This design was run with a modified .lib file in place of the original IHP SG13G2 PDK's. Gate delays, capacitances and power were changed (see the excerpt below), so these are not the results of the original IHP SG13G2. The PDK's .lef, .gds and wire RC files are unchanged.

`config.mk`:
```
export PLATFORM = ihp-sg13g2
export DESIGN_NAME = safe_cpu_sequencer_flat
export DESIGN_NICKNAME = d
export VERILOG_FILES = /design/src/rtl/safe_cpu_sequencer_if.sv /design/src/rtl/safe_cpu_sequencer.sv /design/src/flat_wrapper.sv
export SDC_FILE = /design/constraint.sdc
export NUM_CORES = 1
export LEC_CHECK = 0
export BUFFER_PORTS_ARGS = -buffer_cell sg13g2_buf_4
export CAP_MARGIN = 20
export CORE_MARGIN = 25
export CORE_UTILIZATION = 50
export CTS_CLUSTER_SIZE = 6
export DETAILED_ROUTE_END_ITERATION = 6
export GPL_TIMING_DRIVEN = 0
export LIB_FILES = /design/modified/sg13g2_stdcell_typ_1p20V_25C.lib
export PLACE_DENSITY = 0.74
export SYNTH_ARGS = -nofsm -noshare
export SYNTH_HDL_FRONTEND = slang
export SYNTH_SLANG_ARGS = --single-unit
```
`constraint.sdc`:
```
create_clock -name clk_i -period 1.3 [get_ports clk_i]
set_input_delay 0.13 -clock clk_i [delete_from_list [all_inputs] [get_ports clk_i]]
set_output_delay 0.13 -clock clk_i [all_outputs]
set_load 0.005 [all_outputs]
```
`src/rtl/safe_cpu_sequencer_if.sv`:
```
// Configuration/control bundle between the safe-wrapper register decode and the CPU sequencer.
// The master modport drives configuration and core status; the slave modport is the sequencer.
interface safe_cpu_sequencer_if #(
  parameter int NCORES = 3
);
  logic [NCORES-1:0] master_core_i;
  logic              safe_mode_i;
  logic [1:0]        safe_configuration_i;
  logic              critical_section_i;
  logic              start_i;
  logic              initial_sync_master_i;
  logic              end_sw_routine_i;
  logic [NCORES-1:0] debug_mode_i;
  logic [NCORES-1:0] debug_req_o;
  logic [NCORES-1:0] fetch_en_o;
  logic              lockstep_en_o;
  logic [NCORES-1:0] active_mask_o;
  logic              busy_o;
  logic              error_o;

  modport master (
    output master_core_i, safe_mode_i, safe_configuration_i, critical_section_i, start_i,
           initial_sync_master_i, end_sw_routine_i, debug_mode_i,
    input  debug_req_o, fetch_en_o, lockstep_en_o, active_mask_o, busy_o, error_o
  );

  modport slave (
    input  master_core_i, safe_mode_i, safe_configuration_i, critical_section_i, start_i,
           initial_sync_master_i, end_sw_routine_i, debug_mode_i,
    output debug_req_o, fetch_en_o, lockstep_en_o, active_mask_o, busy_o, error_o
  );
endinterface

```
`src/rtl/safe_cpu_sequencer.sv`:
```
// Halts participating cores, holds them during master context sync, releases them together and
// drives lockstep until the SW routine ends. Define SAFE_SEQ_TIMEOUT_EN for the halt/resume ack timeout.
//
// state   | meaning
// IDLE    | only the master fetches; waiting for a start edge
// HALT    | debug halt requested on all masked cores, waiting for all to enter debug
// SYNC    | cores held in debug while the master copies context
// RELEASE | halt request dropped, fetch enabled, waiting for all cores to leave debug
// RUN     | redundant execution; voter enabled when more than one core participates
// DONE    | lockstep dropped, master only; waiting for start to be released
module safe_cpu_sequencer #(
  parameter int NCORES         = 3,
  parameter int TIMEOUT_CYCLES = 1024
) (
  input logic           clk_i,
  input logic           rst_i,
  safe_cpu_sequencer_if.slave bus
);

  typedef enum logic [2:0] {
    S_IDLE,
    S_HALT,
    S_SYNC,
    S_RELEASE,
    S_RUN,
    S_DONE
  } state_e;

  state_e            state_q, state_d;
  logic              start_q;
  logic [NCORES-1:0] mask_q, mask_d;
  logic [NCORES-1:0] master_q, master_d;
  logic              multi_q, multi_d;
  logic              error_q, error_d;
  logic [NCORES-1:0] dbg_q, dbg_d;
  logic [NCORES-1:0] fetch_q, fetch_d;
  logic [NCORES-1:0] amask_q, amask_d;
  logic              lock_q, lock_d;
  logic              busy_q, busy_d;

  logic              start_edge;
  logic              master_onehot;
  logic [NCORES-1:0] launch_mask;
  logic              pair_found;
  logic              halt_ack;
  logic              release_ack;
  logic              timeout;

  assign start_edge    = bus.start_i & ~start_q;
  assign master_onehot = $onehot(bus.master_core_i);
  assign halt_ack      = (bus.debug_mode_i & mask_q) == mask_q;
  assign release_ack   = (bus.debug_mode_i & mask_q) == '0;

  // DMR pairs the master with the lowest-index core that is not the master.
  always_comb begin
    launch_mask = bus.master_core_i;
    pair_found  = 1'b0;
    if (bus.safe_mode_i) begin
      if (bus.safe_configuration_i == 2'b00) begin
        launch_mask = '1;
      end else if (bus.safe_configuration_i == 2'b01) begin
        for (int i = 0; i < NCORES; i++) begin
          if (!bus.master_core_i[i] && !pair_found) begin
            launch_mask[i] = 1'b1;
            pair_found     = 1'b1;
          end
        end
      end
    end
  end

`ifdef SAFE_SEQ_TIMEOUT_EN
  localparam int CNT_W = $clog2(TIMEOUT_CYCLES + 1);
  logic [CNT_W-1:0] tmr_q;

  // Reloaded on entry to a waiting state; terminal count means TIMEOUT_CYCLES cycles without ack.
  always_ff @(posedge clk_i) begin
    if (rst_i) begin
      tmr_q <= '0;
    end else if ((state_d == S_HALT || state_d == S_RELEASE) && state_d != state_q) begin
      tmr_q <= CNT_W'(TIMEOUT_CYCLES - 1);
    end else if (tmr_q != '0) begin
      tmr_q <= tmr_q - CNT_W'(1);
    end
  end

  assign timeout = (state_q == S_HALT || state_q == S_RELEASE) && (tmr_q == '0);
`else
  logic unused_timeout_cycles;
  assign unused_timeout_cycles = ^TIMEOUT_CYCLES;
  assign timeout               = 1'b0;
`endif

  always_comb begin
    state_d  = state_q;
    mask_d   = mask_q;
    master_d = master_q;
    multi_d  = multi_q;
    error_d  = error_q;
    case (state_q)
      S_IDLE: begin
        if (start_edge && !bus.critical_section_i) begin
          if (master_onehot) begin
            state_d  = S_HALT;
            mask_d   = launch_mask;
            master_d = bus.master_core_i;
            multi_d  = $countones(launch_mask) > 1;
          end else begin
            error_d = 1'b1;
          end
        end
      end
      S_HALT: begin
        if (halt_ack) begin
          state_d = S_SYNC;
        end else if (timeout) begin
          state_d = S_DONE;
          error_d = 1'b1;
        end
      end
      S_SYNC: begin
        if (bus.initial_sync_master_i) state_d = S_RELEASE;
      end
      S_RELEASE: begin
        if (release_ack) begin
          state_d = S_RUN;
        end else if (timeout) begin
          state_d = S_DONE;
          error_d = 1'b1;
        end
      end
      S_RUN: begin
        if (bus.end_sw_routine_i) state_d = S_DONE;
      end
      S_DONE: begin
        if (!bus.start_i) state_d = S_IDLE;
      end
      default: state_d = S_IDLE;
    endcase
  end

  // Output decode of the current state; registered below, so outputs trail the state by one cycle.
  always_comb begin
    dbg_d   = '0;
    fetch_d = '0;
    amask_d = '0;
    lock_d  = 1'b0;
    busy_d  = 1'b1;
    case (state_q)
      S_IDLE: begin
        fetch_d = bus.master_core_i;
        busy_d  = 1'b0;
      end
      S_HALT: begin
        dbg_d   = mask_q;
        fetch_d = master_q;
        amask_d = mask_q;
      end
      S_SYNC: begin
        dbg_d   = mask_q;
        amask_d = mask_q;
      end
      S_RELEASE: begin
        fetch_d = mask_q;
        amask_d = mask_q;
      end
      S_RUN: begin
        fetch_d = mask_q;
        amask_d = mask_q;
        lock_d  = multi_q;
      end
      S_DONE: begin
        fetch_d = master_q;
      end
      default: busy_d = 1'b0;
    endcase
  end

  always_ff @(posedge clk_i) begin
    if (rst_i) begin
      state_q  <= S_IDLE;
      start_q  <= 1'b0;
      mask_q   <= '0;
      master_q <= '0;
      multi_q  <= 1'b0;
      error_q  <= 1'b0;
      dbg_q    <= '0;
      fetch_q  <= '0;
      amask_q  <= '0;
      lock_q   <= 1'b0;
      busy_q   <= 1'b0;
    end else begin
      state_q  <= state_d;
      start_q  <= bus.start_i;
      mask_q   <= mask_d;
      master_q <= master_d;
      multi_q  <= multi_d;
      error_q  <= error_d;
      dbg_q    <= dbg_d;
      fetch_q  <= fetch_d;
      amask_q  <= amask_d;
      lock_q   <= lock_d;
      busy_q   <= busy_d;
    end
  end

  assign bus.debug_req_o   = dbg_q;
  assign bus.fetch_en_o    = fetch_q;
  assign bus.active_mask_o = amask_q;
  assign bus.lockstep_en_o = lock_q;
  assign bus.busy_o        = busy_q;
  assign bus.error_o       = error_q;

endmodule

```
`src/flat_wrapper.sv`:
```
// flat-port wrapper written by rule: the top's interface ports become plain ports
module safe_cpu_sequencer_flat 
#(
  parameter int NCORES         = 3,
  parameter int TIMEOUT_CYCLES = 1024
)
  (clk_i, rst_i, bus_master_core_i, bus_safe_mode_i, bus_safe_configuration_i, bus_critical_section_i, bus_start_i, bus_initial_sync_master_i, bus_end_sw_routine_i, bus_debug_mode_i, bus_debug_req_o, bus_fetch_en_o, bus_lockstep_en_o, bus_active_mask_o, bus_busy_o, bus_error_o);
  safe_cpu_sequencer_if #(.NCORES(NCORES)) bus_i ();
  input logic clk_i;
  input logic rst_i;
  input wire logic [$bits(bus_i.master_core_i)-1:0] bus_master_core_i;
  input wire logic [$bits(bus_i.safe_mode_i)-1:0] bus_safe_mode_i;
  input wire logic [$bits(bus_i.safe_configuration_i)-1:0] bus_safe_configuration_i;
  input wire logic [$bits(bus_i.critical_section_i)-1:0] bus_critical_section_i;
  input wire logic [$bits(bus_i.start_i)-1:0] bus_start_i;
  input wire logic [$bits(bus_i.initial_sync_master_i)-1:0] bus_initial_sync_master_i;
  input wire logic [$bits(bus_i.end_sw_routine_i)-1:0] bus_end_sw_routine_i;
  input wire logic [$bits(bus_i.debug_mode_i)-1:0] bus_debug_mode_i;
  output wire logic [$bits(bus_i.debug_req_o)-1:0] bus_debug_req_o;
  output wire logic [$bits(bus_i.fetch_en_o)-1:0] bus_fetch_en_o;
  output wire logic [$bits(bus_i.lockstep_en_o)-1:0] bus_lockstep_en_o;
  output wire logic [$bits(bus_i.active_mask_o)-1:0] bus_active_mask_o;
  output wire logic [$bits(bus_i.busy_o)-1:0] bus_busy_o;
  output wire logic [$bits(bus_i.error_o)-1:0] bus_error_o;
  assign bus_i.master_core_i = bus_master_core_i;
  assign bus_i.safe_mode_i = bus_safe_mode_i;
  assign bus_i.safe_configuration_i = bus_safe_configuration_i;
  assign bus_i.critical_section_i = bus_critical_section_i;
  assign bus_i.start_i = bus_start_i;
  assign bus_i.initial_sync_master_i = bus_initial_sync_master_i;
  assign bus_i.end_sw_routine_i = bus_end_sw_routine_i;
  assign bus_i.debug_mode_i = bus_debug_mode_i;
  assign bus_debug_req_o = bus_i.debug_req_o;
  assign bus_fetch_en_o = bus_i.fetch_en_o;
  assign bus_lockstep_en_o = bus_i.lockstep_en_o;
  assign bus_active_mask_o = bus_i.active_mask_o;
  assign bus_busy_o = bus_i.busy_o;
  assign bus_error_o = bus_i.error_o;
  safe_cpu_sequencer #(.NCORES(NCORES), .TIMEOUT_CYCLES(TIMEOUT_CYCLES)) u_core (.clk_i(clk_i), .rst_i(rst_i), .bus(bus_i));
endmodule
```
`ihp-sg13g2_excerpts/config.mk`:
```
# Some lines of ihp-sg13g2/config.mk
# A value set with ?= is a default, which the design's own settings replace.
export DONT_USE_CELLS += \
sg13g2_lgcp_1 \
sg13g2_sighold \
sg13g2_slgcp_1 \
sg13g2_dfrbp_2
export CORE_MARGIN ?= 17.5
export PLACE_DENSITY ?= 0.65
export MIN_ROUTING_LAYER    ?= Metal2
export MAX_ROUTING_LAYER    ?= Metal5
```
`ihp-sg13g2_excerpts/tech.lef`:
```
# Some lines of ihp-sg13g2/lef/sg13g2_tech.lef
LAYER Metal2
  TYPE ROUTING ;
  DIRECTION VERTICAL ;
  PITCH 0.48 ;
  WIDTH 0.20 ;
END Metal2
LAYER Metal3
  TYPE ROUTING ;
  DIRECTION HORIZONTAL ;
  PITCH 0.42 ;
  WIDTH 0.20 ;
END Metal3
LAYER Metal4
  TYPE ROUTING ;
  DIRECTION VERTICAL ;
  PITCH 0.48 ;
  WIDTH 0.20 ;
END Metal4
LAYER Metal5
  TYPE ROUTING ;
  DIRECTION HORIZONTAL ;
  PITCH 0.42 ;
  WIDTH 0.20 ;
END Metal5
# Some lines of ihp-sg13g2/lef/sg13g2_stdcell.lef
SITE CoreSite
  CLASS CORE ;
  SIZE 0.48 BY 3.78 ;
END CoreSite
```
`ihp-sg13g2_excerpts/setRC.tcl`:
```
# Some lines of ihp-sg13g2/setRC.tcl
# kohm/um and pF/um, for estimates until the routed wires are extracted.
set_layer_rc -layer Metal2 -resistance 2.53519E-03 -capacitance 1.69121E-04
set_layer_rc -layer Metal3 -resistance 1.54329E-03 -capacitance 1.82832E-04
set_layer_rc -layer Metal4 -resistance 6.31424E-04 -capacitance 1.66454E-04
set_layer_rc -layer Metal5 -resistance 6.84051E-04 -capacitance 8.57431E-05
set_wire_rc -signal -resistance 2.07259E-03 -capacitance 1.73072E-04
set_wire_rc -clock -resistance 2.48603E-03 -capacitance 1.44812E-04
```
`ihp-sg13g2_excerpts/modified/cells.lib`:
```
/* modified .lib: these are not the original PDK's values */
/* An excerpt, not the whole library; the values are the modified ones that the flow read. Cells:
   for some kinds of gate, the type with the most total area after synthesis (run 1). Some cells of
   the worst setup path after synthesis (run 1) are included. Some of that path's arcs have their
   delay table, with only the index points near the path's slews and loads. Further tables are
   examples, with their first few index points only. Other cells, attributes and tables are omitted.
   */
/* /design/modified/sg13g2_stdcell_typ_1p20V_25C.lib (modified) */
library (sg13g2_stdcell_typ_1p20V_25C) {
  delay_model : table_lookup;
  capacitive_load_unit (1,pf);
  leakage_power_unit : "1pW";
  time_unit : "1ns";
  voltage_unit : "1V";
  input_threshold_pct_fall : 50;
  input_threshold_pct_rise : 50;
  nom_voltage : 1.2;
  output_threshold_pct_fall : 50;
  output_threshold_pct_rise : 50;
  slew_lower_threshold_pct_fall : 20;
  slew_lower_threshold_pct_rise : 20;
  slew_upper_threshold_pct_fall : 80;
  slew_upper_threshold_pct_rise : 80;
  power_lut_template (POWER_7x7ds1) {
    variable_1 : input_transition_time;
    variable_2 : total_output_net_capacitance;
  }
  lu_table_template (TIMING_DELAY_7x7ds1) {
    variable_1 : input_net_transition;
    variable_2 : total_output_net_capacitance;
  }
  power_lut_template (passive_POWER_7x1ds1) {
    variable_1 : input_transition_time;
  }
  cell (sg13g2_a21oi_1) {
    area : 9.072;
    cell_leakage_power : 101.885;
    pin (Y) {
      direction : "output";
      function : "!((A1*A2)+B1)";
      internal_power () {
        related_pin : "B1";
        rise_power (POWER_7x7ds1) {
          index_1 ("0.0186, 0.0966");
          index_2 ("0.001, 0.0234, 0.039");
          values ( \
            "0.00189611, 0.00227442, 0.00223953", \
            "0.00184585, 0.00206401, 0.00210462" \
          );
        }
      }
    }
    pin (A1) {
      direction : "input";
      capacitance : 0.00277281;
    }
    pin (A2) {
      direction : "input";
      capacitance : 0.00280553;
    }
    pin (B1) {
      direction : "input";
      capacitance : 0.00264803;
    }
  }
  cell (sg13g2_a21oi_2) {
    area : 14.5152;
    pin (Y) {
      direction : "output";
      function : "!((A1*A2)+B1)";
      timing () {
        related_pin : "A2";
        timing_sense : negative_unate;
        timing_type : combinational;
        cell_rise (TIMING_DELAY_7x7ds1) {
          index_1 ("0.0186, 0.0966, 0.174");
          index_2 ("0.001, 0.0468");
          values ( \
            "0.0647642, 0.235868", \
            "0.0997567, 0.277947", \
            "0.12006, 0.313298" \
          );
        }
      }
    }
    pin (A1) {
      direction : "input";
      capacitance : 0.005348;
    }
    pin (A2) {
      direction : "input";
      capacitance : 0.00559386;
    }
    pin (B1) {
      direction : "input";
      capacitance : 0.0051889;
    }
  }
  cell (sg13g2_and2_1) {
    area : 9.072;
    cell_leakage_power : 163.756;
    pin (X) {
      direction : "output";
      function : "(A*B)";
      internal_power () {
        related_pin : "B";
        rise_power (POWER_7x7ds1) {
          index_1 ("0.0186, 0.0966");
          index_2 ("0.001, 0.0234");
          values ( \
            "0.00977392, 0.0102773", \
            "0.00946556, 0.0099162" \
          );
        }
      }
    }
    pin (A) {
      direction : "input";
      capacitance : 0.00241543;
    }
    pin (B) {
      direction : "input";
      capacitance : 0.00240931;
    }
  }
  cell (sg13g2_and3_2) {
    area : 12.7008;
    pin (X) {
      direction : "output";
      function : "(A*B*C)";
      timing () {
        related_pin : "C";
        timing_sense : positive_unate;
        timing_type : combinational;
        cell_rise (TIMING_DELAY_7x7ds1) {
          index_1 ("0.0186, 0.0966");
          index_2 ("0.001, 0.0468");
          values ( \
            "0.147513, 0.252427", \
            "0.182939, 0.28818" \
          );
        }
      }
    }
    pin (A) {
      direction : "input";
      capacitance : 0.00242674;
    }
    pin (B) {
      direction : "input";
      capacitance : 0.00239776;
    }
    pin (C) {
      direction : "input";
      capacitance : 0.00240145;
    }
  }
  cell (sg13g2_buf_8) {
    area : 23.5872;
    cell_leakage_power : 498.737;
    pin (X) {
      direction : "output";
      function : "A";
      timing () {
        related_pin : "A";
        timing_sense : positive_unate;
        timing_type : combinational;
        cell_fall (TIMING_DELAY_7x7ds1) {
          index_1 ("0.0186, 0.0966, 0.174");
          index_2 ("0.001, 0.1872, 0.312");
          values ( \
            "0.0825834, 0.168445, 0.215236", \
            "0.131259, 0.218706, 0.265575", \
            "0.163667, 0.253949, 0.300838" \
          );
        }
      }
    }
    pin (A) {
      direction : "input";
      capacitance : 0.00650999;
    }
  }
  cell (sg13g2_dfrbpq_1) {
    area : 48.9888;
    cell_leakage_power : 377.782;
    pin (Q) {
      direction : "output";
      function : "IQ";
      timing () {
        related_pin : "CLK";
        timing_sense : non_unate;
        timing_type : rising_edge;
        cell_fall (TIMING_DELAY_7x7ds1) {
          index_1 ("0.0186, 0.0966");
          index_2 ("0.001, 0.0234, 0.039");
          values ( \
            "0.112628, 0.152656, 0.177924", \
            "0.140083, 0.180203, 0.20557" \
          );
        }
      }
    }
    pin (CLK) {
      direction : "input";
      capacitance : 0.00204956;
      internal_power () {
        rise_power (passive_POWER_7x1ds1) {
          index_1 ("0.0186, 0.0966");
          values ( \
            "0.0110468, 0.0106605" \
          );
        }
      }
    }
    pin (D) {
      direction : "input";
      capacitance : 0.00105052;
    }
    pin (RESET_B) {
      direction : "input";
      capacitance : 0.00376413;
    }
    ff (IQ,IQN) {
      clear : "RESET_B'";
      clocked_on : "CLK";
      next_state : "D";
    }
  }
  cell (sg13g2_inv_1) {
    area : 5.4432;
    cell_leakage_power : 37.1719;
    pin (Y) {
      direction : "output";
      function : "!(A)";
      timing () {
        related_pin : "A";
        timing_sense : negative_unate;
        timing_type : combinational;
        cell_rise (TIMING_DELAY_7x7ds1) {
          index_1 ("0.0186, 0.0966, 0.174");
          index_2 ("0.001, 0.0234");
          values ( \
            "0.0213873, 0.0882928", \
            "0.0414267, 0.132474", \
            "0.0514377, 0.167471" \
          );
        }
      }
    }
    pin (A) {
      direction : "input";
      capacitance : 0.00243733;
    }
  }
  cell (sg13g2_mux2_1) {
    area : 18.144;
    cell_leakage_power : 248.802;
    pin (X) {
      direction : "output";
      function : "(!S*A0)+(S*A1)";
      timing () {
        related_pin : "A0";
        timing_sense : positive_unate;
        timing_type : combinational;
        cell_rise (TIMING_DELAY_7x7ds1) {
          index_1 ("0.0186, 0.0966, 0.174");
          index_2 ("0.001, 0.0234");
          values ( \
            "0.0590995, 0.111927", \
            "0.0856657, 0.138743", \
            "0.103744, 0.157489" \
          );
        }
      }
    }
    pin (A0) {
      direction : "input";
      capacitance : 0.00241908;
    }
    pin (A1) {
      direction : "input";
      capacitance : 0.00250961;
    }
    pin (S) {
      direction : "input";
      capacitance : 0.00439377;
    }
  }
  cell (sg13g2_nand2_1) {
    area : 7.2576;
    cell_leakage_power : 93.4324;
    pin (Y) {
      direction : "output";
      function : "!(A*B)";
    }
    pin (A) {
      direction : "input";
      capacitance : 0.00288593;
    }
    pin (B) {
      direction : "input";
      capacitance : 0.00297812;
    }
  }
  cell (sg13g2_nand2b_2) {
    area : 14.5152;
    pin (Y) {
      direction : "output";
      function : "!(!A_N*B)";
      timing () {
        related_pin : "B";
        timing_sense : negative_unate;
        timing_type : combinational;
        cell_fall (TIMING_DELAY_7x7ds1) {
          index_1 ("0.0186, 0.0966");
          index_2 ("0.001, 0.0468, 0.078");
          values ( \
            "0.031071, 0.145878, 0.221274", \
            "0.0548597, 0.192525, 0.268772" \
          );
        }
      }
    }
    pin (A_N) {
      direction : "input";
      capacitance : 0.00219968;
    }
    pin (B) {
      direction : "input";
      capacitance : 0.00561566;
    }
  }
  cell (sg13g2_nor2b_1) {
    area : 9.072;
    cell_leakage_power : 96.3909;
    pin (Y) {
      direction : "output";
      function : "!(A+!B_N)";
    }
    pin (A) {
      direction : "input";
      capacitance : 0.00236802;
    }
    pin (B_N) {
      direction : "input";
      capacitance : 0.0018354;
    }
  }
  cell (sg13g2_nor3_2) {
    area : 16.3296;
    pin (Y) {
      direction : "output";
      function : "!(A+B+C)";
      timing () {
        related_pin : "A";
        timing_sense : negative_unate;
        timing_type : combinational;
        cell_rise (TIMING_DELAY_7x7ds1) {
          index_1 ("0.0186, 0.0966");
          index_2 ("0.001, 0.0468");
          values ( \
            "0.0781988, 0.307455", \
            "0.106277, 0.338096" \
          );
        }
      }
    }
    pin (A) {
      direction : "input";
      capacitance : 0.00466535;
    }
    pin (B) {
      direction : "input";
      capacitance : 0.00465896;
    }
    pin (C) {
      direction : "input";
      capacitance : 0.0045132;
    }
  }
  cell (sg13g2_o21ai_1) {
    area : 9.072;
    cell_leakage_power : 94.98;
    pin (Y) {
      direction : "output";
      function : "!((A1+A2)*B1)";
      timing () {
        related_pin : "A1";
        timing_sense : negative_unate;
        timing_type : combinational;
        cell_rise (TIMING_DELAY_7x7ds1) {
          index_1 ("0.0186, 0.0966, 0.174");
          index_2 ("0.001, 0.0234");
          values ( \
            "0.0735256, 0.24599", \
            "0.104883, 0.281635", \
            "0.125272, 0.312142" \
          );
        }
      }
    }
    pin (A1) {
      direction : "input";
      capacitance : 0.00256238;
    }
    pin (A2) {
      direction : "input";
      capacitance : 0.00253886;
    }
    pin (B1) {
      direction : "input";
      capacitance : 0.00243932;
    }
  }
  cell (sg13g2_or2_1) {
    area : 9.072;
    cell_leakage_power : 102.257;
    pin (X) {
      direction : "output";
      function : "(A+B)";
    }
    pin (A) {
      direction : "input";
      capacitance : 0.002765;
    }
    pin (B) {
      direction : "input";
      capacitance : 0.00257277;
    }
  }
  cell (sg13g2_or3_1) {
    area : 12.7008;
    pin (X) {
      direction : "output";
      function : "(A+B+C)";
      timing () {
        related_pin : "A";
        timing_sense : positive_unate;
        timing_type : combinational;
        cell_fall (TIMING_DELAY_7x7ds1) {
          index_1 ("0.0186, 0.0966");
          index_2 ("0.001, 0.0234");
          values ( \
            "0.172854, 0.270282", \
            "0.207965, 0.305594" \
          );
        }
      }
    }
    pin (A) {
      direction : "input";
      capacitance : 0.00290554;
    }
    pin (B) {
      direction : "input";
      capacitance : 0.00283095;
    }
    pin (C) {
      direction : "input";
      capacitance : 0.00269145;
    }
  }
  cell (sg13g2_tiehi) {
    area : 7.2576;
    cell_leakage_power : 49.3562;
    pin (L_HI) {
      direction : "output";
      function : "1";
    }
  }
  cell (sg13g2_xnor2_1) {
    area : 14.5152;
    cell_leakage_power : 112.965;
    pin (Y) {
      direction : "output";
      function : "!(A^B)";
      timing () {
        related_pin : "A";
        timing_sense : non_unate;
        timing_type : combinational;
        cell_rise (TIMING_DELAY_7x7ds1) {
          index_1 ("0.0186, 0.0966, 0.174");
          index_2 ("0.001, 0.0234, 0.039");
          values ( \
            "0.0407971, 0.139811, 0.20726", \
            "0.0614534, 0.163937, 0.231659", \
            "0.0742854, 0.184775, 0.253082" \
          );
        }
      }
    }
    pin (A) {
      direction : "input";
      capacitance : 0.00460987;
    }
    pin (B) {
      direction : "input";
      capacitance : 0.00417241;
    }
  }
}
```
# results with the modified .lib
# Word-level counts from Yosys, hierarchy flattened
# Index checks and enable logic that the tools add are counted.
# Widths: inputs -> output; s select.
[totals]
register_bits = 23
latchBits = 0
mem_bits_rw = 0
mem_bits_ro = 0
input_bits = 15
output_inout_bits = 12
word_cells = 83
memories = 0
[op_classes]
addsub = 4
multipliers = 0
div_mod_pow = 0
order_cmp = 1
n_eq_ne = 15
shifts = 0
n_mux = 23
bitwise = 7
n_reduce_logical = 22
[op_table]
columns = ["operator", "n"]
rows = [
  ["$add 32x1->32", 1],
  ["$gt 32x2->1 const B", 1],
  ["$mux 3", 10],
  ["$pmux 3 s6", 1],
  ["$reduce_or 2->1", 6],
  ["$mux 1", 11],
  ["$pmux 3 s3", 1],
  ["$ne 2x1->1 const B", 4],
  ["$reduce_and 7->1", 1],
  ["$eq 3x2->1 const B", 2],
  ["$eq 3x3->1 const B", 2],
  ["$logic_not 3->1", 2],
  ["$ne 2x2->1 const B", 3],
  ["$reduce_and 3->1", 2],
  ["$logic_not 1->1", 5],
  ["$not 1->1", 5],
  ["$reduce_or 5->1", 1],
  ["$add 1x1->2", 2],
  ["$eq 2x1->1 const B", 2],
  ["$reduce_or 4->1", 1],
  ["$and 3x3->3", 1],
  ["$eq 3x1->1 const B", 1],
  ["$eq 3x3->1", 1],
  ["$logic_and 1x1->1", 3],
  ["other kinds (3)", 3],
]

# Depth between registers and ports, before layout
# Gate-level depths: netlist (run 1).
[depth]
ltp_word = 19
depth_mapped = 7
mapped_depth_nobuf = 5

# Worst setup path before layout (run 1)
# OpenSTA, ideal clock, no wires.
[synth_timing]
path_type = "register -> register"
startpoint = "reg u_core.state_q[2]"
endpoint = "reg u_core.multi_q"
t_arrival_ns = 0.988
required_time_ns = 1.206
path_slack_ns = 0.217
path_stages_with_launch = 8
n_path_buf = 2
synth_period_minus_slack_ns = 1.083
cell_sequence = "dfrbpq_1 buf_8 nor3_2 and3_2 nand2b_2 buf_8 or3_1 a21oi_2"
[synth_via]
elab_chain_cells = 2
[synth_lines]
columns = ["element", "line_no", "rtl"]
rows = [
  ["from (decl)", "safe_cpu_sequencer.sv:29", "state_e state_q, state_d;"],
  ["from (signal assigned)", "safe_cpu_sequencer.sv:193", "state_q <= state_d;"],
  ["$logic_not 3->1", "safe_cpu_sequencer.sv:100", "case (state_q)"],
  ["$reduce_and 3->1 (no source line)", "-", ""],
  ["to (signal assigned)", "safe_cpu_sequencer.sv:197", "multi_q <= multi_d;"],
  ["to (decl)", "safe_cpu_sequencer.sv:33", "logic multi_q, multi_d;"],
]
# No other way between the ends.
# A chain may end at the register's enable or synchronous reset.

# Final worst setup path (run 1)
[layout_timing]
startpoint = "reg u_core.state_q[1]"
endpoint = "reg u_core.multi_q"
# Same word-level chain as after synthesis.

# Cells and area after synthesis (run 1), for the excerpt's cell types
[synth_cell_usage]
columns = ["lib_cell", "n", "total_area_um2"]
rows = [
  ["dfrbpq_1", 23, 1126.7],
  ["a21oi_1", 11, 99.8],
  ["and2_1", 10, 90.7],
  ["nor2b_1", 10, 90.7],
  ["nand2_1", 9, 65.3],
  ["o21ai_1", 7, 63.5],
  ["or2_1", 6, 54.4],
  ["buf_8", 2, 47.2],
  ["xnor2_1", 3, 43.5],
  ["mux2_1", 2, 36.3],
  ["or3_1", 2, 25.4],
  ["inv_1", 3, 16.3],
  ["nor3_2", 1, 16.3],
  ["a21oi_2", 1, 14.5],
  ["nand2b_2", 1, 14.5],
  ["and3_2", 1, 12.7],
  ["tiehi", 1, 7.3],
  ["other types (15)", 49, 475.0],
  ["total", 142, 2300.3],
]

# Slew, load and delay along the worst setup path after synthesis (run 1)
# OpenSTA, ideal clock, no wires.
[synth_launch]
path_type = "register -> register"
launch_clock_arrival_ns = 0.0000
[synth_arcs]
columns = ["lib_cell", "pins", "edges", "in_slew_ns", "load_pF", "arc_delay_ns"]
rows = [
  ["dfrbpq_1", "CLK->Q", "rise->fall", 0.0000, 0.0064, 0.1157],
  ["buf_8", "A->X", "fall->fall", 0.0219, 0.0166, 0.0918],
  ["nor3_2", "A->Y", "fall->rise", 0.0288, 0.0073, 0.1136],
  ["and3_2", "C->X", "rise->rise", 0.0950, 0.0142, 0.2124],
  ["nand2b_2", "B->Y", "rise->fall", 0.0655, 0.0064, 0.0605],
  ["buf_8", "A->X", "fall->fall", 0.0457, 0.0300, 0.1130],
  ["or3_1", "A->X", "fall->fall", 0.0362, 0.0055, 0.2004],
  ["a21oi_2", "A2->Y", "fall->rise", 0.0546, 0.0010, 0.0811],
]
[synth_path_end]
t_arrival_ns = 0.9885
required_time_ns = 1.2057
path_slack_ns = 0.2172

# results with the modified .lib
==> metrics.md, run 1 <==
| Metric | Value |
|---|---|
| Post-synthesis sequential element count | `23` |
| Crit-path slowest cell | `or3_1` |
| Logic gate share of total power | `0.146` |
| Vias per cell | `5.45` |
| Clock Path Buffers | `2` |
| Sequential share of power | `0.708` |
| Synth Area per Inst | `around 16 um2` |
| ANT nets after route | `0` |
| IO buf count | `22` |
| DIE WIDTH | `roughly 120 um` |
| Fmax | `a little over 800 MHz` |
| Most used cell, CP | `buf_4` |
| Dpl hpwl | `around 3500 um` |
| Antenna violations before repair | `0` |
| Tapcells | `0` |
| Mapped Area | `0.00230 mm2` |
| Synth unique cells | `32` |
| Clk network pwr share | `0.146` |
| Share of layout cells above drive strength 1 | `0.203` |
| Worst-Margin Slew | `roughly 220 ps` |
| FILL cells | `between 200 and 250` |
| Vias in the first global route | `around 1100` |
| Final setup vio count | `0` |
| Max Cap Viol | `0` |
| Final nets | `about 220` |
| Shortest period the worst path allows | `approximately 1200 ps` |
| Status | `complete, no violations` |
| Final Wtd Congestion | `between 0.5 and 0.6` |
| RSZ-0062 raised after global routing | `no` |
| Root buf cell | `buf_2` |
| Clk_skew | `between 15 and 20 ps` |
| N_diodes | `0` |
| Leakage power | `85.6 nW` |
| Core footprint | `around 0.0043 mm2` |
| Final WS setup | `~64 ps` |
| Max-fanout violation count | `0` |
| Maximum fanout along the worst path | `8` |
| Psw | `approximately 220 uW` |
| IO Pins | `27` |
| Worst hold path type | `in -> reg` |
| Worst skew pair latency | `roughly 240 ps` |
| P_int | `about 1.2 mW` |
| Total clock sinks | `23` |
| Startpoint types | `register` |
| CTS tree | `done` |
| # rows | `17` |
| Max incr delay on CP | `210 ps` |
| Tcrit/Tclk final | `0.950` |
| Area Growth Syn to Fin | `26.8%` |
| Initial Util | `0.533` |
| Sequential cell area fraction in the yosys report | `0.490` |
| Critical path data required time | `between 1000 and 1500 ps` |
| Most frequent cells in the layout | `buf_4 (25), dfrbpq_1 (23), tiehi (23)` |
| Setup TNS | `0 ps` |
| Slew HR | `0.912` |
| DR iter-0 viols | `93` |
| Switching portion of total power | `0.156` |
| Final hold violation count | `0` |
| Post-Route Hold Slack | `between 70 and 80 ps` |
| Pins Over Slew Limit | `0` |
| WP data arrival | `approximately 1400 ps` |
| Vias | `1100` |
| Cells along the critical path | `buf_4, nor3_2, and3_2, nand2b_2, buf_8, buf_4, or3_1, a21oi_2` |
| Main synth FF type | `dfrbpq_1` |
| Commonest non-fill, non-tap cell in the layout | `buf_4` |
| Crit Path Class | `reg -> reg` |
| Largest net degree at the start of global routing | `9` |
| Die area | `around 0.014 mm2` |
| Clock edge transition at the registers on the reported setup and hold paths | `approximately 80 ps` |
| Global-route wire length before repair | `a little under 7000 um` |
| Maximum vdd ir drop | `about 2.3 mV` |
| Final WL | `4350 um` |
| Mapped Cells | `roughly 140` |
| Detailed Routing Iterations Pass 1 | `4` |
| Die Y-Extent | `approximately 120 um` |
| Wire per inst | `around 22 um` |
| Pwr dens | `about 480 mW/mm2` |
| H-tree levels | `2` |
| Num CTS Buffers | `5` |
| Synthesis Warnings | `1` |
| Pre-CTS WS | `-211 ps` |
| Post-CTS Hold Buffers | `0` |
| Residual DRC | `0` |
| GRT Util Overall | `0.0447` |
| Total congestion overflow | `0` |
| Worst Setup End Kind | `register` |
-- state kept, by name, indices dropped and copies added (netlist names) --
register,flops
u_core.multi_q,1
u_core.bus.active_mask_o,3
u_core.master_q,3
u_core.state_q,3
u_core.start_q,1
u_core.bus.lockstep_en_o,1
u_core.mask_q,3
u_core.bus.busy_o,1
u_core.bus.fetch_en_o,3
u_core.bus.error_o,1
u_core.bus.debug_req_o,3
-- area by class of cell --
cell class                 count  area (um2)  area share
timing repair buffer          32         403       0.138
sequential                    23        1130       0.386
inverter                       3        16.3     0.00560
clock buffer                   6        54.4      0.0187
tie                           23         167      0.0572
buffer                        11         131      0.0448
multi-input combinational    104        1020       0.350
-- path summary, 6_finish.rpt --
kind                      startpoint                 end  slack [ps]  cells after the start
setup / recovery   u_core.state_q[1]      u_core.multi_q          60                      8
hold / removal           bus_start_i      u_core.start_q          70                      3
setup reg to reg   u_core.state_q[1]      u_core.multi_q          60                      8
hold reg to reg   u_core.bus.error_o  u_core.bus.error_o         270                      2
-- synth_stat cells (2+ instances only) --
master,count,share of area
dfrbpq_1,23,0.49
a21oi_1,11,0.043
nor2_1,11,0.035
and2_1,10,0.039
nor2b_1,10,0.039
a22oi_1,9,0.042
nand2_1,9,0.028
o21ai_1,7,0.028
or2_1,6,0.024
buf_1,5,0.016
nand2b_1,5,0.020
nor3_1,5,0.020
inv_1,3,0.0071
xnor2_1,3,0.019
a21o_1,2,0.011
buf_2,2,0.0079
buf_4,2,0.013
buf_8,2,0.021
mux2_1,2,0.016
nand3_1,2,0.0079
or3_1,2,0.011
-- metrics by stage --
step | power, mW | instances | area (um2) | util
floorplan | 1.14 | 164 | 2460 | -
global placement | 1.21 | 186 | 2780 | 0.644
detailed placement | 1.22 | 194 | 2840 | 0.657
CTS | 1.42 | 202 | 2910 | 0.674
global route | 1.47 | 202 | 2920 | 0.676
finish | 1.41 | 202 | 2920 | 0.676
-- routing by layer --
layer / vias to the layer above / wire length [um] / global-route usage
Metal1: 594 / - / -
Metal2: 466 / 2360 / 0.120
Metal3: 40 / 1850 / 0.0650
Metal4: 0 / 143 / 0
Metal5: - / 0 / 0
-- timing repair --
action / 4_1_cts / 5_1_grt
pin swaps: 2 / 0
setup buffers: 2 / 0
gates resized for setup: 1 / 3
endpoints found under the setup margin: 5 / 5
-- critical path: cells and delay by family (launching register included) --
family	cells	cell delay, ps
and+or+nand+nor	4	600
buffers and inverters	3	340
DFF	1	140
AOI/OAI and AO/OA	1	90
-- power by group through the flow --
stage	clock network (mW)	logic [mW]	registers, mW
CTS	0.215	0.202	1.00
floorplan	0	0.126	1.02
global route	0.244	0.228	0.999
finish	0.206	0.206	1.00
global placement	0	0.186	1.02
detailed placement	0	0.197	1.02
-- cell families (layout without fill, tap and decap cells) --
kind of cell,count (synthesis),in the layout,synth area share
AND/OR/NAND/NOR,67,67,0.265
AO/OA/AOI/OAI,31,31,0.137
flip-flops,23,23,0.490
buffers and inverters,14,52,0.0639
XOR/XNOR,4,4,0.0252
multiplexers,2,2,0.0158
other,1,23,0.00316
No activity file was read; power rests on OpenSTA's default activity.
==> run 2: changes to the inputs <==
- CORE_MARGIN: 25 -> unset
- CORE_UTILIZATION: 50 -> 49
- PLACE_DENSITY: 0.74 -> 0.76
- SKIP_LAST_GASP: unset -> 1
- clock period: 1.3 -> 1.1 ns (I/O delays scaled with it)
# results with the modified .lib
==> metrics.md, run 2 (synthesis results as in run 1) <==
| Metric | Value |
|---|---|
| Status | `complete, no violations` |
| Leakage power | `88.2 nW (+3.0%)` |
| Most frequent cells in the layout | `buf_4 (24), tiehi (23), dfrbpq_1 (20)` |
| Area Growth Syn to Fin | `27.7%` |
| Crit Path Class | `reg -> reg` |
| CTS tree | `done` |
| Wire per inst | `19.9 um (-7.6%)` |
| Clock Path Buffers | `2 (unchanged)` |
| Total congestion overflow | `0 (unchanged)` |
| Critical path data required time | `1260 ps (-190 ps)` |
| Post-CTS Hold Buffers | `0 (unchanged)` |
| Vias per cell | `5.31 (-2.5%)` |
| Logic gate share of total power | `0.148 (+0.002)` |
| Clock edge transition at the registers on the reported setup and hold paths | `80 ps (about the same)` |
| Pwr dens | `574 mW/mm2 (+18%)` |
| Num CTS Buffers | `5 (unchanged)` |
| Final Wtd Congestion | `0.527 (+4.5%)` |
| WP data arrival | `1210 ps (-180 ps)` |
| Worst Setup End Kind | `register` |
| IO buf count | `22 (unchanged)` |
| Clk network pwr share | `0.146 (about the same)` |
| Design Area, Final | `0.00294 mm2 (+0.68%)` |
| Worst skew pair latency | `250 ps (about the same)` |
| Startpoint types | `register` |
| Maximum vdd ir drop | `4.99 mV (+110%)` |
| Seq. cell area | `0.00113 mm2 (+0.48%)` |
| ANT nets after route | `0 (unchanged)` |
| Crit-path slowest cell | `and3_2` |
| Largest net degree at the start of global routing | `9 (unchanged)` |
| Share of layout cells above drive strength 1 | `0.223 (+0.0198)` |
| Fin cells | `202 (unchanged)` |
| Core footprint | `0.00438 mm2 (+1.4%)` |
| Worst-Margin Slew | `222 ps (+0.832 ps)` |
| Root buf cell | `buf_2` |
| Detailed Routing Iterations Pass 1 | `4 (unchanged)` |
| Metal4 wire length | `117 um (-18%)` |
| Shortest period the worst path allows | `1050 ps (-186 ps)` |
| Commonest non-fill, non-tap cell in the layout | `buf_4` |
| Die area | `0.0107 mm2 (-23%)` |
| Switching portion of total power | `0.157 (+0.000593)` |
| Tapcells | `0 (unchanged)` |
| Dpl hpwl | `3220 um (-8.7%)` |
| Antenna violations before repair | `0 (unchanged)` |
| H-tree levels | `2 (unchanged)` |
| Tcrit/Tclk final | `0.955 (+0.00411)` |
| Die Y-Extent | `104 um (-12%)` |
| Total clock sinks | `23 (unchanged)` |
| Global-route wire length before repair | `6660 um (-3.6%)` |
| Worst hold path type | `in -> reg` |
| GRT Util Overall | `0.0566 (+0.0120)` |
| DR iter-0 viols | `100 (+7.5%)` |
| Footprint of the multi-input gates | `0.00103 mm2 (+0.53%)` |
| N_diodes | `0 (unchanged)` |
| # rows | `17 (unchanged)` |
| Routed length on Metal2 | `2240 um (-4.8%)` |
| Max incr delay on CP | `210 ps (about the same)` |
| Final WL | `4020 um (-7.6%)` |
| Sequential share of power | `0.706 (-0.002)` |
| Max-fanout violation count | `0 (unchanged)` |
| Cells along the critical path | `nor3_2, and3_2, nand2b_2, buf_8, or3_1, a21oi_2` |
| Vias in the first global route | `1120 (+2.0%)` |
| Maximum fanout along the worst path | `8 (unchanged)` |
| DIE WIDTH | `104 um (-12%)` |
| Fmax | `952 MHz (+18%)` |
| Psw | `264 uW (+20%)` |
| Inst Count DP | `194 (unchanged)` |
| Final setup vio count | `0 (unchanged)` |
| Final nets | `218 (unchanged)` |
| Pins Over Slew Limit | `0 (unchanged)` |
| Slew HR | `0.911 (about the same)` |
| P_int | `1.42 mW (+19%)` |
| Residual DRC | `0 (unchanged)` |
| Metal3 WL | `1660 um (-10%)` |
| Initial Util | `0.525 (-0.00750)` |
| FILL cells | `223 (+0.45%)` |
| Vias | `1072 (-2.5%)` |
| IO Pins | `27 (unchanged)` |
| Clk_skew | `15.1 ps (-3.12 ps)` |
| Final hold violation count | `0 (unchanged)` |
| Max Cap Viol | `0 (unchanged)` |
| DP Area | `0.00284 mm2 (unchanged)` |
run 2: cell count changes in the layout (fill, tap and decap cells not counted):
cell / change
buf_8: +1
dfrbpq_2: +3
a21oi_2: +1
buf_4: -1
a21oi_1: -1
dfrbpq_1: -3
run 2: path summary, 6_finish.rpt:
kind	startpoint	to	slack, ps	depth (start not counted)
worst max register to register	u_core.state_q[2]	u_core.multi_q	50	6
worst max-delay path	u_core.state_q[2]	u_core.multi_q	50	6
worst min register to register	u_core.bus.error_o	u_core.bus.error_o	250	2
worst min-delay path	bus_start_i	u_core.start_q	40	3
run 2: cell type report:
type	count	area share
Inverter	3	0.00556
Timing Repair Buffer	35	0.156
Buffer	8	0.0290
Multi-Input combinational cell	104	0.349
Tie cell	23	0.0568
Clock buffer	6	0.0185
Sequential cell	23	0.385
run 2: through the flow:
step / power (mW) / util / hold slack [ps] / TNS [ps] / worst slack [ps]
CTS: 1.68 / 0.663 / 26.1 / -2.39 / -2.39
floorplan: 1.35 / - / 192 / 0 / 17.2
detailed placement: 1.44 / 0.648 / 236 / -2070 / -381
global placement: 1.43 / 0.635 / 232 / -241 / -110
global route: 1.76 / 0.671 / 3.46 / -18.3 / -9.46
finish: 1.69 / 0.671 / 37.4 / 0 / 50.0
run 2: power groups by stage:
stage          clock, mW  combinational, mW  sequential (mW)
2_1_floorplan          0              0.149             1.20
3_3_place_gp           0              0.219             1.21
3_5_place_dp           0              0.233             1.21
4_1_cts            0.259              0.234             1.19
5_1_grt            0.296              0.279             1.19
6_report           0.247              0.249             1.19
run 2: per-layer routing:
layer   track usage  part of all wire
Metal2        0.153              0.56
Metal3       0.0828              0.41
Metal4            0             0.029
Metal5            0                 0
run 2: repair_timing:
action,in CTS,in global routing
endpoints found under the hold margin,0,0
pin swaps,3,8
endpoints found under the setup margin,10,9
setup buffers,3,2
gates resized for setup,7,9
run 2: worst max-delay path: cells and delay by family, from the launching register on:
| family | cells | cell delay (ps) |
|---|---|---|
| and+or+nand+nor | 4 | 610 |
| AOI/OAI and AO/OA | 1 | 70 |
| DFF | 1 | 170 |
| buffers and inverters | 1 | 120 |
==> run 3: changes to the inputs <==
- SETUP_SLACK_MARGIN: unset -> 0.2
# results with the modified .lib
==> metrics.md, run 3 (synthesis results as in run 1) <==
| Metric | Value |
|---|---|
| Status | `finished with violations` |
| Failing checks | `setup timing` |
| Pins Over Slew Limit | `0 (unchanged)` |
| Core footprint | `0.00438 mm2 (unchanged)` |
| Fmax | `831 MHz (-13%)` |
| Footprint of the multi-input gates | `0.00107 mm2 (+4.2%)` |
| Largest net degree at the start of global routing | `9 (unchanged)` |
| DIE WIDTH | `104 um (unchanged)` |
| Clock edge transition at the registers on the reported setup and hold paths | `90 ps (about the same)` |
| R2R Setup Slk | `-100 ps (-150 ps)` |
| Final nets | `231 (+6.0%)` |
| WP data arrival | `1370 ps (+160 ps)` |
| Total power | `1.79 mW (+6.3%)` |
| H-tree levels | `2 (unchanged)` |
| Final WS setup | `-103 ps (-153 ps)` |
| RSZ-0062 raised after global routing | `yes` |
| Final hold violation count | `0 (unchanged)` |
| IO Pins | `27 (unchanged)` |
| ANT nets after route | `0 (unchanged)` |
| Reg2reg end | `u_core.mask_q[1]` |
| Clk_skew | `15.2 ps (+0.0661 ps)` |
| Worst-Margin Slew | `232 ps (+9.72 ps)` |
| # rows | `17 (unchanged)` |
| Share of layout cells above drive strength 1 | `0.284 (+0.0609)` |
| Most frequent cells in the layout | `buf_4 (23), tiehi (23), dfrbpq_1 (22)` |
| Dpl hpwl | `3510 um (+9.0%)` |
| Leakage power | `76.9 nW (-13%)` |
| Root buf cell | `buf_2` |
| Maximum fanout along the worst path | `2 (-6)` |
| R2R Path Start | `u_core.state_q[2]` |
| Total congestion overflow | `0 (unchanged)` |
| Worst hold path type | `in -> reg` |
| Pwr dens | `543 mW/mm2 (-5.4%)` |
| Critical path data required time | `1260 ps (about the same)` |
| IO buf count | `22 (unchanged)` |
| Area Growth Syn to Fin | `43.5%` |
| Antenna violations before repair | `0 (unchanged)` |
| Min-Delay Path Depth | `3 (unchanged)` |
| Crit Path Class | `reg -> reg` |
| Tcrit/Tclk final | `1.09 (+0.139)` |
| Slew HR | `0.907 (-0.00388)` |
| HP Start | `bus_start_i` |
| Initial Util | `0.525 (unchanged)` |
| Global-route wire length before repair | `7980 um (+20%)` |
| DR iter-0 viols | `118 (+18%)` |
| Die Y-Extent | `104 um (unchanged)` |
| Total clock sinks | `23 (unchanged)` |
| Final setup vio count | `8 (+8)` |
| Post-CTS Hold Buffers | `0 (unchanged)` |
| Seq. cell area | `0.00113 mm2 (-0.32%)` |
| Max Cap Viol | `0 (unchanged)` |
| Vias in the first global route | `1220 (+8.9%)` |
| Wire per inst | `22.6 um (+13%)` |
| Worst skew pair latency | `260 ps (about the same)` |
| FILL cells | `194 (-13%)` |
| Startpoint types | `register` |
| Die area | `0.0107 mm2 (unchanged)` |
| Num CTS Buffers | `5 (unchanged)` |
| CTS tree | `done` |
| Tapcells | `0 (unchanged)` |
| Residual DRC | `0 (unchanged)` |
| R2R depth | `8 (+2)` |
| Final Wtd Congestion | `0.527 (unchanged)` |
| Detailed Routing Iterations Pass 1 | `4 (unchanged)` |
| GRT Util Overall | `0.0674 (+0.0108)` |
| Vias | `1217 (+14%)` |
| Final WL | `4860 um (+21%)` |
| Vias per cell | `5.66 (+6.7%)` |
| Max-fanout violation count | `0 (unchanged)` |
| Shortest period the worst path allows | `1200 ps (+153 ps)` |
| N_diodes | `0 (unchanged)` |
| Post-Route Hold Slack | `38.8 ps (+1.40 ps)` |
| Maximum vdd ir drop | `6.07 mV (+22%)` |
| Setup TNS | `-475 ps (-475 ps)` |
| Worst Setup End Kind | `register` |
| Hold path endpoint | `u_core.start_q` |
| Clock Path Buffers | `2 (unchanged)` |
-- run 3: cell types whose count changed in the layout (fill, tap and decap cells not counted), sizes merged --
cell  previous run  this run
buf             49        62
-- run 3: area by class of cell --
| class | instances | share of cell area |
|---|---|---|
| buffer | 11 | 0.0588 |
| clock buffer | 6 | 0.0165 |
| multi-input combinational | 104 | 0.324 |
| timing repair buffer | 45 | 0.203 |
| tie | 23 | 0.0506 |
| sequential | 23 | 0.342 |
| inverter | 3 | 0.00495 |
-- run 3: per-layer routing --
metal   wire (um)  GRT usage  vias to the layer above
Metal5          0          0                        -
Metal4        220          0                        0
Metal3       1920     0.0879                       46
Metal2       2710      0.197                      542
Metal1          -          -                      629
-- run 3: worst max-delay path by stage --
stage,to,from,slack [ps],cells after the start
floorplan,u_core.multi_q,u_core.state_q[1],40,7
global placement,u_core.multi_q,u_core.state_q[1],-80,7
detailed placement,u_core.multi_q,bus_master_core_i[1],-400,9
CTS,u_core.multi_q,u_core.state_q[2],-100,8
global route,u_core.mask_q[1],u_core.state_q[2],-160,8
finish,u_core.mask_q[1],u_core.state_q[2],-100,8
-- run 3: per-stage QoR --
step	worst slack (ps)	cells	utilization	cell area, um2
4_1_cts	-98.9	213	0.736	3220
2_1_floorplan	44.7	164	-	2460
3_5_place_dp	-397	194	0.648	2840
5_1_grt	-165	215	0.754	3300
6_report	-103	215	0.754	3300
3_3_place_gp	-80.8	186	0.635	2780
-- run 3: report_power, final --
part | total, mW | switching, mW | internal [mW]
clock | 0.260 | 0.151 | 0.109
combinational | 0.347 | 0.139 | 0.208
sequential | 1.18 | 0.0163 | 1.17
total | 1.79 | 0.306 | 1.49
-- run 3: what timing repair did --
item / CTS / global route
cloned: 0 / 0
gates resized for setup: 32 / 9
pin swaps: 16 / 8
setup buffers: 13 / 2
endpoints found under the setup margin: 16 / 21
-- run 3: critical path: stages, from the launching register on --
cell,delay [ps]
dfrbpq_1,150
buf_8,90
nor3_2,140
and3_2,210
nand2b_2,70
buf_8,120
buf_2,110
or2_1,150
a21oi_1,90
